## config.mk

```make
export PLATFORM = ihp-sg13g2
export DESIGN_NAME = bcd_to_bin_seq
export DESIGN_NICKNAME = d
export VERILOG_FILES = /design/src/rtl/bcd_pkg.sv /design/src/rtl/bcd_digit_adj.sv /design/src/rtl/bcd_to_bin_seq.sv
export SDC_FILE = /design/constraint.sdc
export NUM_CORES = 1
export LEC_CHECK = 0
export BUFFER_PORTS_ARGS = -buffer_cell sg13g2_buf_2
export CAP_MARGIN = 20
export CORE_AREA = 20 20 144 147
export CTS_CLUSTER_DIAMETER = 120
export DETAILED_ROUTE_END_ITERATION = 7
export DIE_AREA = 0 0 164 167
export PLACE_DENSITY_LB_ADDON = 0.08
export SETUP_SLACK_MARGIN = 0.1
export SLEW_MARGIN = 20
export SYNTH_ARGS = -nofsm -noshare
export SYNTH_HDL_FRONTEND = slang
export SYNTH_SLANG_ARGS = --single-unit
```

## constraint.sdc

```tcl
create_clock -name clk -period 2.1 [get_ports clk]
set_input_delay 0.21 -clock clk [delete_from_list [all_inputs] [get_ports clk]]
set_output_delay 0.21 -clock clk [all_outputs]
set_load 0.01 [all_outputs]
```

## src/rtl/bcd_pkg.sv

```systemverilog
// ---------------------------------------------------------------------------
// bcd_pkg
// Types and constants shared by the BCD datapath blocks (BCD add/subtract
// path and the BCD-to-binary converter).
//   DIGIT_W    : width of one packed BCD digit
//   MAX_DIGIT  : largest legal BCD digit value
//   state_e    : converter FSM states
//   bin_width  : number of binary bits needed to hold 10**digits - 1
// ---------------------------------------------------------------------------
package bcd_pkg;

    localparam int DIGIT_W = 4;
    localparam logic [DIGIT_W-1:0] MAX_DIGIT = 4'd9;

    typedef enum logic [1:0] {
        IDLE = 2'd0,
        CONV = 2'd1,
        DONE = 2'd2
    } state_e;

    // ceil(log2(10**digits)); evaluated at elaboration time.
    function automatic int bin_width(input int digits);
        longint unsigned pow10;
        int w;
        pow10 = 1;
        for (int i = 0; i < digits; i++) begin
            pow10 = pow10 * 10;
        end
        w = 0;
        for (int b = 0; b < 64; b++) begin
            if ((longint'(1) << w) < pow10) begin
                w = w + 1;
            end
        end
        return w;
    endfunction

endpackage

```

## src/rtl/bcd_digit_adj.sv

```systemverilog
// ---------------------------------------------------------------------------
// bcd_digit_adj
// One-digit correction step of reverse double-dabble: after the right shift
// a digit that reads >= 8 carried a half-ten (5) in from the digit above as
// an 8, so 3 is taken off to turn that 8 back into a 5.
//   d_i : shifted 4-bit digit
//   d_o : corrected 4-bit digit (4-bit arithmetic, no borrow out)
// ---------------------------------------------------------------------------
module bcd_digit_adj
    import bcd_pkg::*;
(
    input  logic [DIGIT_W-1:0] d_i,
    output logic [DIGIT_W-1:0] d_o
);

    always_comb begin
        d_o = d_i;
        if (d_i >= 4'd8) begin
            d_o = d_i - 4'd3;
        end
    end

endmodule

```

## src/rtl/bcd_to_bin_seq.sv

```systemverilog
// ---------------------------------------------------------------------------
// bcd_to_bin_seq
// Sequential packed-BCD to unsigned-binary converter (reverse double-dabble,
// one bit per clock).
//
// Ports
//   clk        rising-edge clock
//   rst        asynchronous active-high reset
//   in_valid   bcd_in is valid
//   in_ready   converter can accept (high only in IDLE, decoded from state)
//   bcd_in     packed BCD, digit 0 in [3:0]
//   out_valid  bin_out / err are valid
//   out_ready  downstream accepts the result
//   bin_out    binary result (0 when err is set)
//   err        at least one input digit was > 9
//   dbg_state  current FSM state, for observation only
//
// Handshake: a transfer happens on a rising edge where valid && ready are
// both high. The producer holds valid and data stable until that edge; the
// result side holds out_valid/bin_out/err stable while out_ready is low.
// ---------------------------------------------------------------------------
module bcd_to_bin_seq
    import bcd_pkg::*;
#(
    parameter int DIGITS = 4,
    parameter int BIN_W  = 14
)
(
    input  logic                      clk,
    input  logic                      rst,
    input  logic                      in_valid,
    output logic                      in_ready,
    input  logic [DIGIT_W*DIGITS-1:0] bcd_in,
    output logic                      out_valid,
    input  logic                      out_ready,
    output logic [BIN_W-1:0]          bin_out,
    output logic                      err,
    output state_e                    dbg_state
);

    localparam int BCD_W = DIGIT_W * DIGITS;
    localparam int CNT_W = $clog2(BIN_W + 1);

    state_e             state_q;
    logic [BCD_W-1:0]   bcd_q;
    logic [BIN_W-1:0]   bin_q;
    logic [CNT_W-1:0]   cnt_q;
    logic               err_q;
    logic               out_valid_q;
    logic [BIN_W-1:0]   bin_out_q;
    logic               err_out_q;

    logic [BCD_W-1:0]   bcd_shr;
    logic [BCD_W-1:0]   bcd_d;
    logic [BIN_W-1:0]   bin_d;
    logic               err_d;

    // -----------------------------------------------------------------------
    // One iteration: {bcd,bin} >> 1, then per-digit correction.
    // -----------------------------------------------------------------------
    assign bcd_shr = bcd_q >> 1;
    assign bin_d   = {bcd_q[0], bin_q[BIN_W-1:1]};

    for (genvar g = 0; g < DIGITS; g++) begin : g_adj
        bcd_digit_adj u_adj (
            .d_i (bcd_shr[g*DIGIT_W +: DIGIT_W]),
            .d_o (bcd_d[g*DIGIT_W +: DIGIT_W])
        );
    end

    // Any illegal digit on the incoming word.
    always_comb begin
        err_d = 1'b0;
        for (int i = 0; i < DIGITS; i++) begin
            if (bcd_in[i*DIGIT_W +: DIGIT_W] > MAX_DIGIT) begin
                err_d = 1'b1;
            end
        end
    end

    // -----------------------------------------------------------------------
    // Control FSM with registered result outputs.
    // -----------------------------------------------------------------------
    always_ff @(posedge clk or posedge rst) begin
        if (rst) begin
            state_q     <= IDLE;
            bcd_q       <= '0;
            bin_q       <= '0;
            cnt_q       <= '0;
            err_q       <= 1'b0;
            out_valid_q <= 1'b0;
            bin_out_q   <= '0;
            err_out_q   <= 1'b0;
        end else begin
            case (state_q)
                IDLE: begin
                    if (in_valid) begin
                        bcd_q   <= bcd_in;
                        bin_q   <= '0;
                        cnt_q   <= CNT_W'(BIN_W);
                        err_q   <= err_d;
                        state_q <= CONV;
                    end
                end
                CONV: begin
                    bcd_q <= bcd_d;
                    bin_q <= bin_d;
                    cnt_q <= cnt_q - 1'b1;
                    if (cnt_q == CNT_W'(1)) begin
                        // Final shift lands in the output register directly so
                        // out_valid rises on the same edge as the last shift.
                        state_q     <= DONE;
                        out_valid_q <= 1'b1;
                        bin_out_q   <= err_q ? '0 : bin_d;
                        err_out_q   <= err_q;
                    end
                end
                DONE: begin
                    if (out_ready) begin
                        state_q     <= IDLE;
                        out_valid_q <= 1'b0;
                    end
                end
                default: begin
                    state_q     <= IDLE;
                    out_valid_q <= 1'b0;
                end
            endcase
        end
    end

    assign in_ready  = (state_q == IDLE);
    assign out_valid = out_valid_q;
    assign bin_out   = bin_out_q;
    assign err       = err_out_q;
    assign dbg_state = state_q;

`ifndef SYNTHESIS
    // A legal BCD word is fully drained into bin after BIN_W iterations.
    always @(posedge clk) begin
        if (!rst && state_q == CONV && cnt_q == CNT_W'(1) && !err_q) begin
            assert (bcd_d == '0);
        end
    end
`endif

endmodule

```

==> results of run 1 <==
cell type report:
cell class | instances | area [µm²]
timing repair buffer | 61 | 515.3
multi-input combinational | 168 | 1642
inverter | 25 | 137.9
fill | 1025 | 9985
sequential | 52 | 2547
clock inverter | 4 | 21.77
clock buffer | 9 | 130.6
per-layer routing:
metal   GRT usage (%)  part of all wire, %
Metal5              0                    0
Metal4              0                 0.95
Metal3          7.893                   47
Metal2          10.12                   52
sequential cells by signal (all words and copies together), names as in the netlist:
signal and flops:
bin_out 14, cnt_q 4, err_q 1, bcd_q 16
out_valid 1, err 1, dbg_state 2, bin_q 13
cells by family (layout without fill, tap and decap cells):
logic type	Yosys count	in the layout	share of synthesized area (%)
flops	52	52	56.42
compound gates	68	68	14.81
mux	8	8	3.215
buf+inv	38	99	7.233
simple gates	85	85	16.07
xor+xnor	7	7	2.250
worst reg2reg max path, stage by stage, from the launching register on:
cell	delay, ns
dfrbpq_1	0.21
buf_1	0.16
o21ai_1	0.42
buf_1	0.23
buf_1	0.19
a22oi_1	0.11
inv_1	0.04
cells in the final DEF, fill, tap and decap left out:
master and count:
a221oi_1 4, xor2_1 1, a22oi_1 15, o21ai_1 39, nand2b_1 20, dfrbpq_1 52
a21oi_1 9, nor2b_2 2, or3_1 1, inv_1 28, nand2_1 32, and2_1 1
or2_1 3, nor2_2 1, inv_2 1, nand4_1 4, a21o_1 1, buf_4 9
buf_2 40, nor2_1 10, nor4_1 2, nand3_1 6, xnor2_1 6, nor3_1 1
nand2_2 1, or4_1 1, buf_1 21, mux2_1 8
stage by stage:
step | cells | power [mW] | utilization [%] | hold slack, ns
floorplan | 258 | 2.677 | - | 0.2616
global placement | 306 | 2.965 | 32.33 | 0.2763
detailed placement | 306 | 2.961 | 32.33 | 0.2755
CTS | 319 | 3.349 | 33.35 | 0.1427
global route | 319 | 3.529 | 33.35 | 0.1503
finish | 319 | 3.305 | 33.35 | 0.1593
worst max-delay path by stage:
stage,endpoint,slack [ns],cells past startpoint,from
4_1_cts,bin_q[3]$_DFFE_PP0P_,0.64,6,dbg_state[0]$_DFFE_PP0P_
5_1_grt,bin_q[1]$_DFFE_PP0P_,0.52,6,dbg_state[0]$_DFFE_PP0P_
2_1_floorplan,bcd_q[0]$_DFFE_PP0P_,0.77,1,rst
6_report,bin_q[3]$_DFFE_PP0P_,0.64,6,dbg_state[0]$_DFFE_PP0P_
3_5_place_dp,bin_q[3]$_DFFE_PP0P_,0.66,6,dbg_state[0]$_DFFE_PP0P_
3_3_place_gp,bin_q[3]$_DFFE_PP0P_,0.65,6,dbg_state[0]$_DFFE_PP0P_
power groups by stage:
stage | registers [mW] | logic (mW) | clock network (mW)
global placement | 2.10 | 0.868 | 0
global route | 2.11 | 0.980 | 0.443
detailed placement | 2.09 | 0.869 | 0
CTS | 2.07 | 0.870 | 0.405
finish | 2.07 | 0.853 | 0.383
floorplan | 2.06 | 0.616 | 0
==> impl_metrics.ini, run 1 <==
[cells_and_area]
area_growth_pct = 10.61
stdcell_area_um2 = 4995
fin_nets = 337
diodes = 0
layout-drive-gt1-share_pct = 16.93

[outcome]
status = finished, final reports clean

[synth]
synthCells = 258
ys_top_cells_by_area = dfrbpq_1 56%, o21ai_1 7.8%, nand2_1 5.1%, nand2b_1 4.0%, a22oi_1 3.6%
synth_ff_type = dfrbpq_1
syn-num-nets = 278
ys_ff_latch = 52
synth_commonest_cells = 52 x dfrbpq_1, 39 x o21ai_1, 32 x nand2_1, 24 x inv_1, 20 x nand2b_1
yosys.area.top_type = dfrbpq_1
syn-cell-area_um2 = 4516
syn_avg_cell_area_um2 = 17.50
synth.most_common_cell = dfrbpq_1
synth_top_area_share_pct = 56.42
ys_seq_area_share_pct = 56.42
yosys_warnings = 1
synth_cell_types = 30

[min_path]
hold_class = input pin to register
worstHoldStart = bcd_in[15]
whs_path_depth = 3
holdPathEnd = bcd_q[15]$_DFFE_PP0P_

[die]
n_tap_cell = 0
io_pins = 39
die_y_um = 167
initial_utilization_pct = 30.15
coreArea_um2 = 14980
rows = 32
dieWidth_um = 164
dieArea_um2 = 27390

[detailed_routing]
detail-route-antenna-nets = 0
routed_wl_mm = 8.658
drt_iter0_drc = 100
drc_errors = 0
vias_per_cell = 6.000
firstDrtPassIters = 4
wl_per_cell_um = 27.14
wl_metal4_um = 82
wirelength_metal2_mm = 4.475
vias = 1914
routed-wl-metal3_mm = 4.100

[clock_network]
h-tree-depth = 3
clockBufferDepth = 2
cts.clk_slew.worst_paths_ns = 0.05
hold_buffers = 0
clkLatencyLatePin_ns = 0.23
numCtsBuffers = 9
root_buffer = buf_4
cts_num_sinks = 52
cts_setup_buffers = 0
ctsResizeCount = 0
cts_tree = built

[placement]
gp_congestion = 0.5140
dp_hpwl_mm = 6.602
placed_cell_area_um2 = 4843
pre_cts_ws_ns = 0.6563
io_buffers = 38

[critical_path]
reg2regPathDepth = 6
ff2ff_setup_slack_ns = 0.64
regToRegStartpoint = dbg_state[0]$_DFFE_PP0P_
end_kind = register
crit_type = register to register
path_max_fanout = 8
slowest_stage = o21ai_1
cpLargestDelayFamily = buffers and inverters
critPathMaxStageDelay_ns = 0.42
crit_top_cell = buf_1
crit_buf_inv = 4
worstPathArrival_ns = 1.58
worstSetupStartpointType = register
critical_path.cell_chain = buf_1 > o21ai_1 > buf_1 > buf_1 > a22oi_1 > inv_1
worstPathRequired_ns = 2.22
reg2reg_to = bin_q[3]$_DFFE_PP0P_

[timing]
clock-skew-final_ns = 0.004534
fin_crit_ns = 1.460
drv_fanout = 0
slew_headroom_pct = 81.48
hold_violations = 0
rsz0062_at_grt = no
setup_viol = 0
fmax_mhz = 685.1
fin_ws_ns = 0.6404
post-route-period-util_pct = 69.50
slew_viol_final = 0
setup_tns_ns = 0
tightest_slew_ns = 0.4643

[power]
total_leakage_power_nw = 635.9
seqPwrFrac_pct = 62.6
clkPwrFrac_pct = 11.6
power.density_nw_per_um2 = 661.6
ir_worst_vdd_v = 0.004816
swShare_pct = 25.99
power.internal_mw = 2.445
p_sw_mw = 0.8588
pwr-share-comb_pct = 25.8

[grt]
grt_use_total_pct = 4.456
antenna_found_initial = 0
first_global_vias = 2071
grt-ovfl-total = 0
grt_start_max_net_pins = 9
grt_pass1_wl_mm = 13.69

[flow_run]
maxCapViolations = 0
(Power assumes the default switching activity.)
==> run 2, diff against run 1 <==
Clock period 2.1 ns to 1.25 ns, I/O delays scaled along.
==> run 2 against run 1 <==
Compared with the run above:
- first-iteration DRC count decreased by 21%
- clock power rose by 66%
- non-clock buffer count grew 16
- critical endpoint is now err$_DFFE_PP0P_
==> impl_metrics.ini, run 2 (same netlist as run 1, synthesis figures left out) <==
[critical_path]
slowest_stage = dfrbpq_2
regToRegStartpoint = dbg_state[1]$_DFFE_PP0P_
path_max_fanout = 8
reg2reg_to = err$_DFFE_PP0P_
reg2regPathDepth = 5
critical_path.cell_chain = nand2b_2 > or4_1 > buf_2 > buf_1 > mux2_1
critPathMaxStageDelay_ns = 0.22
end_kind = register
worstSetupStartpointType = register
crit_type = register to register
worstPathArrival_ns = 1.20
worstPathRequired_ns = 1.36
ff2ff_setup_slack_ns = 0.17

[timing]
slew_headroom_pct = 89.72
fin_ws_ns = 0.1671
hold_violations = 0
clock-skew-final_ns = 0.005901
fin_crit_ns = 1.083
rsz0062_at_grt = yes
post-route-period-util_pct = 86.63
slew_viol_final = 0
drv_fanout = 0
setup_tns_ns = 0
fmax_mhz = 923.4
tightest_slew_ns = 0.2576
whs_ns = 0.07456
setup_viol = 0

[min_path]
hold_class = input pin to register
holdPathEnd = bcd_q[15]$_DFFE_PP0P_
whs_path_depth = 3
worstHoldStart = bcd_in[15]

[placement]
dp.cells = 316
placed_cell_area_um2 = 4935
pre_cts_ws_ns = 0.09210
gp_congestion = 0.5163
io_buffers = 38
dp_hpwl_mm = 6.750

[die]
coreArea_um2 = 14980
io_pins = 39
initial_utilization_pct = 30.15
rows = 32
n_tap_cell = 0
dieWidth_um = 164
die_y_um = 167
dieArea_um2 = 27390

[cells_and_area]
area_growth_pct = 14.46
regMostFlops = bcd_q
diodes = 0
fin_nets = 353
final_common_cell = dfrbpq_1
layout-drive-gt1-share_pct = 19.40
instances_no_fill = 335
final_cell_mix = 50 x dfrbpq_1, 44 x buf_2, 39 x o21ai_1, 32 x nand2_1, 30 x buf_1
n_fill_cell = 1000
stdcell_area_um2 = 5169
largest_register_ffs = 16

[grt]
busiest_layer = Metal2
use_metal3_pct = 7.970
first_global_vias = 2046
grt_start_max_net_pins = 9
grt_use_total_pct = 4.539
antenna_found_initial = 0
grt_pass1_wl_mm = 13.84
globalRoutemetal2Util_pct = 10.40
use_metal4_pct = 0
grt-ovfl-total = 0

[clock_network]
numCtsBuffers = 9
root_buffer = buf_4
cts_num_sinks = 52
clkLatencyLatePin_ns = 0.23
cts_tree = built
cts.clk_slew.worst_paths_ns = 0.05
clockBufferDepth = 2
h-tree-depth = 3

[power]
ir_worst_vdd_v = 0.008996
power.density_nw_per_um2 = 1087
total_leakage_power_nw = 631.6

[detailed_routing]
vias = 1976
wl_per_cell_um = 26.56
drc_errors = 0
routed_wl_mm = 8.896
drt_iter0_drc = 79
firstDrtPassIters = 4
detail-route-antenna-nets = 0
vias_per_cell = 5.899

[outcome]
status = finished, final reports clean

[flow_run]
maxCapViolations = 0
## run 2: cell count changes in the layout (fill, tap and decap cells not counted), moves of 2 or more
cell,delta
dfrbpq_1,-2
buf_2,+4
buf_1,+9
buf_8,+2
dfrbpq_2,+2
## run 2: metal layers
layer / wire length (µm) / up-vias
Metal1: - / 1067
Metal2: 4601 / 899
Metal4: 68 / 0
Metal5: 0 / -
Metal3: 4225 / 10
## run 2: cell type report
class                   instances  area (µm²)  area share, %
clock buffers                   9       130.6          2.527
clock inverters                 4       21.77         0.4212
multi-input cells             168        1647          31.87
repair buffers                 77       678.6          13.13
inverters                      25       139.7          2.703
flip-flops and latches         52        2551          49.35
## run 2: stage by stage
| stage | total power [mW] | utilization, % |
|---|---|---|
| 2_1_floorplan | 4.495 | - |
| 3_3_place_gp | 5.000 | 32.95 |
| 3_5_place_dp | 4.992 | 32.95 |
| 4_1_cts | 5.636 | 33.98 |
| 5_1_grt | 5.971 | 34.51 |
| 6_report | 5.619 | 34.51 |
## run 2: how the worst max path moves through the flow
stage / cells past startpoint / startpoint / to / slack, ns
after floorplan: 5 / dbg_state[0]$_DFFE_PP0P_ / cnt_q[0]$_DFFE_PP0P_ / 0.36
after global placement: 6 / dbg_state[0]$_DFFE_PP0P_ / bcd_q[11]$_DFFE_PP0P_ / 0.12
after detailed placement: 5 / dbg_state[0]$_DFFE_PP0P_ / err_q$_DFFE_PP0P_ / 0.09
after CTS: 4 / dbg_state[0]$_DFFE_PP0P_ / bin_q[7]$_DFFE_PP0P_ / 0.10
after global routing: 5 / dbg_state[1]$_DFFE_PP0P_ / err$_DFFE_PP0P_ / 0.09
final: 5 / dbg_state[1]$_DFFE_PP0P_ / err$_DFFE_PP0P_ / 0.17
## run 2: what timing repair did
| item | CTS | global route |
|---|---|---|
| pin swaps | 1 | 1 |
| hold buffers | 0 | 0 |
| hold endpoints to repair | 0 | 0 |
| setup buffers | 0 | 6 |
| resized for setup | 1 | 4 |
| setup endpoints to repair | 7 | 27 |
## run 2: where the power goes
part	switching [mW]	internal [mW]
Combinational	0.756	0.729
Sequential	0.334	3.16
Clock	0.361	0.276
## run 2: critical path: cells and delay by family (launching register included)
| family | cells | cell delay (ns) |
|---|---|---|
| buffers and inverters | 2 | 0.26 |
| DFF | 1 | 0.22 |
| muxes | 1 | 0.16 |
| and+or+nand+nor | 2 | 0.33 |
==> run 3, diff against run 2 <==
Settings changed: ABC_AREA from default to 1, CORE_AREA 20 20 144 147 to 20 20 146 149, DIE_AREA 0 0 164 167 to 0 0 166 169.
==> run 3 against run 2 <==
Compared with the run above:
- flip-flop and latch count unchanged
- power increased by 1.2%
- critical path depth increased by 2
- clock-buffer cell count unchanged
- cell count increased by 17%
- register-to-register slack improved by 0.05 ns
- critical path type unchanged
- largest power group unchanged
==> impl_metrics.ini, run 3 <==
[outcome]
status = finished, final reports clean

[detailed_routing]
wl_per_cell_um = 23.18
wirelength_metal2_mm = 4.706
drt_iter0_drc = 58
routed-wl-metal3_mm = 4.362
firstDrtPassIters = 4
detail-route-antenna-nets = 0
vias_per_cell = 5.538
routed_wl_mm = 9.088
drc_errors = 0
vias = 2171
wl_metal4_um = 19

[synth]
synth_top_area_share_pct = 55.06
syn-num-nets = 337
syn-cell-area_um2 = 4627
synth_ff_type = dfrbpq_1
synth_cell_types = 20
ys_top_cells_by_area = dfrbpq_1 55%, nand2_1 14%, o21ai_1 7.3%, nand3_1 4.7%, inv_1 4.5%
synthCells = 317
yosys_warnings = 1
syn_avg_cell_area_um2 = 14.60
ys_ff_latch = 52
yosys.area.top_type = dfrbpq_1
ys_seq_area_share_pct = 55.06
synth_commonest_cells = 91 x nand2_1, 52 x dfrbpq_1, 38 x inv_1, 37 x o21ai_1, 28 x nor2_1
synth.most_common_cell = nand2_1

[clock_network]
numCtsBuffers = 9
clkLatencyLatePin_ns = 0.24
clockBufferDepth = 2
cts.clk_slew.worst_paths_ns = 0.05
cts_num_sinks = 52
h-tree-depth = 3
cts_tree = built
root_buffer = buf_4

[timing]
tightest_slew_ns = 0.2428
slew_headroom_pct = 90.32
setup_tns_ns = 0
hold_violations = 0
setup_viol = 0
clock-skew-final_ns = 0.006449
post-route-period-util_pct = 82.70
slew_viol_final = 0
fmax_mhz = 967.3
rsz0062_at_grt = no
drv_fanout = 0
fin_crit_ns = 1.034
fin_ws_ns = 0.2162

[placement]
pre_cts_ws_ns = 0.1465
dp_hpwl_mm = 7.062
dp.cells = 379
gp_congestion = 0.5025
placed_cell_area_um2 = 5187
io_buffers = 38

[cells_and_area]
final_common_cell = nand2_1
fin_nets = 410
layout-drive-gt1-share_pct = 16.07
stdcell_area_um2 = 5351
n_fill_cell = 1075
final_cell_mix = 90 x nand2_1, 52 x dfrbpq_1, 46 x buf_2, 40 x inv_1, 37 x o21ai_1
regMostFlops = bcd_q
largest_register_ffs = 16
diodes = 0
area_growth_pct = 15.65
instances_no_fill = 392

[grt]
grt_use_total_pct = 4.598
grt-ovfl-total = 0
antenna_found_initial = 0
first_global_vias = 2382
grt_start_max_net_pins = 9
grt_pass1_wl_mm = 14.67

[die]
dieWidth_um = 166
die_y_um = 169
dieArea_um2 = 28050
io_pins = 39
n_tap_cell = 0
initial_utilization_pct = 29.49
rows = 33
coreArea_um2 = 15690

[critical_path]
path_max_fanout = 8
worstPathArrival_ns = 1.15
ff2ff_setup_slack_ns = 0.22
regToRegStartpoint = dbg_state[1]$_DFFE_PP0P_
worstPathRequired_ns = 1.36
endpoint = bcd_q[0]$_DFFE_PP0P_
crit_type = register to register
worstSetupStartpointType = register
end_kind = register
cp-startpoint = dbg_state[1]$_DFFE_PP0P_
reg2reg_to = bcd_q[0]$_DFFE_PP0P_
reg2regPathDepth = 7

[power]
total_leakage_power_nw = 658.3
power.density_nw_per_um2 = 1063
ir_worst_vdd_v = 0.01137
finalPower_mw = 5.686

[min_path]
hold_class = input pin to register
whs_path_depth = 3

[flow_run]
maxCapViolations = 0
run 3: cell types whose count changed in the layout (fill, tap and decap cells not counted), moves of 3 or more:
cell,delta
nand2_1,+58
nand3_1,+18
nor2_1,+18
nand2b_1,-17
inv_1,+13
a22oi_1,-12
mux2_1,-8
a21oi_1,+6
xnor2_1,-5
a221oi_1,-4
nand3b_1,+4
nand4_1,-4
buf_1,-3
run 3: worst min-delay path by stage:
stage                         startpoint                     to  slack (ns)
finish                        bcd_in[15]  bcd_q[15]$_DFFE_PP0P_        0.08
global route                  bcd_in[15]  bcd_q[15]$_DFFE_PP0P_        0.07
CTS                           bcd_in[15]  bcd_q[15]$_DFFE_PP0P_        0.07
detailed placement  bin_q[7]$_DFFE_PP0P_   bin_q[6]$_DFFE_PP0P_        0.28
global placement    bin_q[9]$_DFFE_PP0P_   bin_q[8]$_DFFE_PP0P_        0.28
floorplan                     bcd_in[15]  bcd_q[15]$_DFFE_PP0P_        0.22
run 3: through the flow:
| step | hold slack (ns) | utilization [%] |
|---|---|---|
| floorplan | 0.2244 | - |
| global placement | 0.2767 | 33.07 |
| detailed placement | 0.2783 | 33.07 |
| CTS | 0.06949 | 34.04 |
| global route | 0.06523 | 34.11 |
| finish | 0.07651 | 34.11 |
run 3: where the power goes:
part	switching (mW)	total, mW	internal, mW
sequential	0.289	3.42	3.13
combinational	0.952	1.62	0.667
clock	0.370	0.646	0.276
total	1.61	5.69	4.08
run 3: metal layers:
layer	vias to the layer above	GRT usage, %	share of wire, %
Metal1	1194	-	-
Metal2	973	11.01	52
Metal3	4	7.771	48
Metal4	0	0	0.21
Metal5	-	0	0
run 3: final cells by class:
class | instances | area [µm²] | area share (%)
clock buffer | 9 | 130.6 | 2.442
timing repair buffer | 76 | 675.0 | 12.61
inverter | 38 | 210.5 | 3.934
multi-input combinational | 213 | 1765 | 32.99
clock inverter | 4 | 21.77 | 0.4069
sequential | 52 | 2547 | 47.61
run 3: cells by family after synthesis:
kind of cell	synth area share (%)
AO/OA/AOI/OAI	10.90
XOR/XNOR	0.6275
buffers and inverters	6.863
flip-flops	55.06
AND/OR/NAND/NOR	26.55
run 3: worst max-delay path: stages, from the launching register on:
cell and delay (ns):
dfrbpq_1 0.20, inv_1 0.07, nand2_1 0.11, nand2_1 0.09
buf_2 0.15, buf_2 0.14, o21ai_1 0.06, o21ai_1 0.08
run 3: repair_timing:
action | in CTS | in global routing
gates resized for setup | 0 | 5
setup endpoints to repair | 0 | 22
setup buffers | 0 | 0
hold buffers | 0 | 0
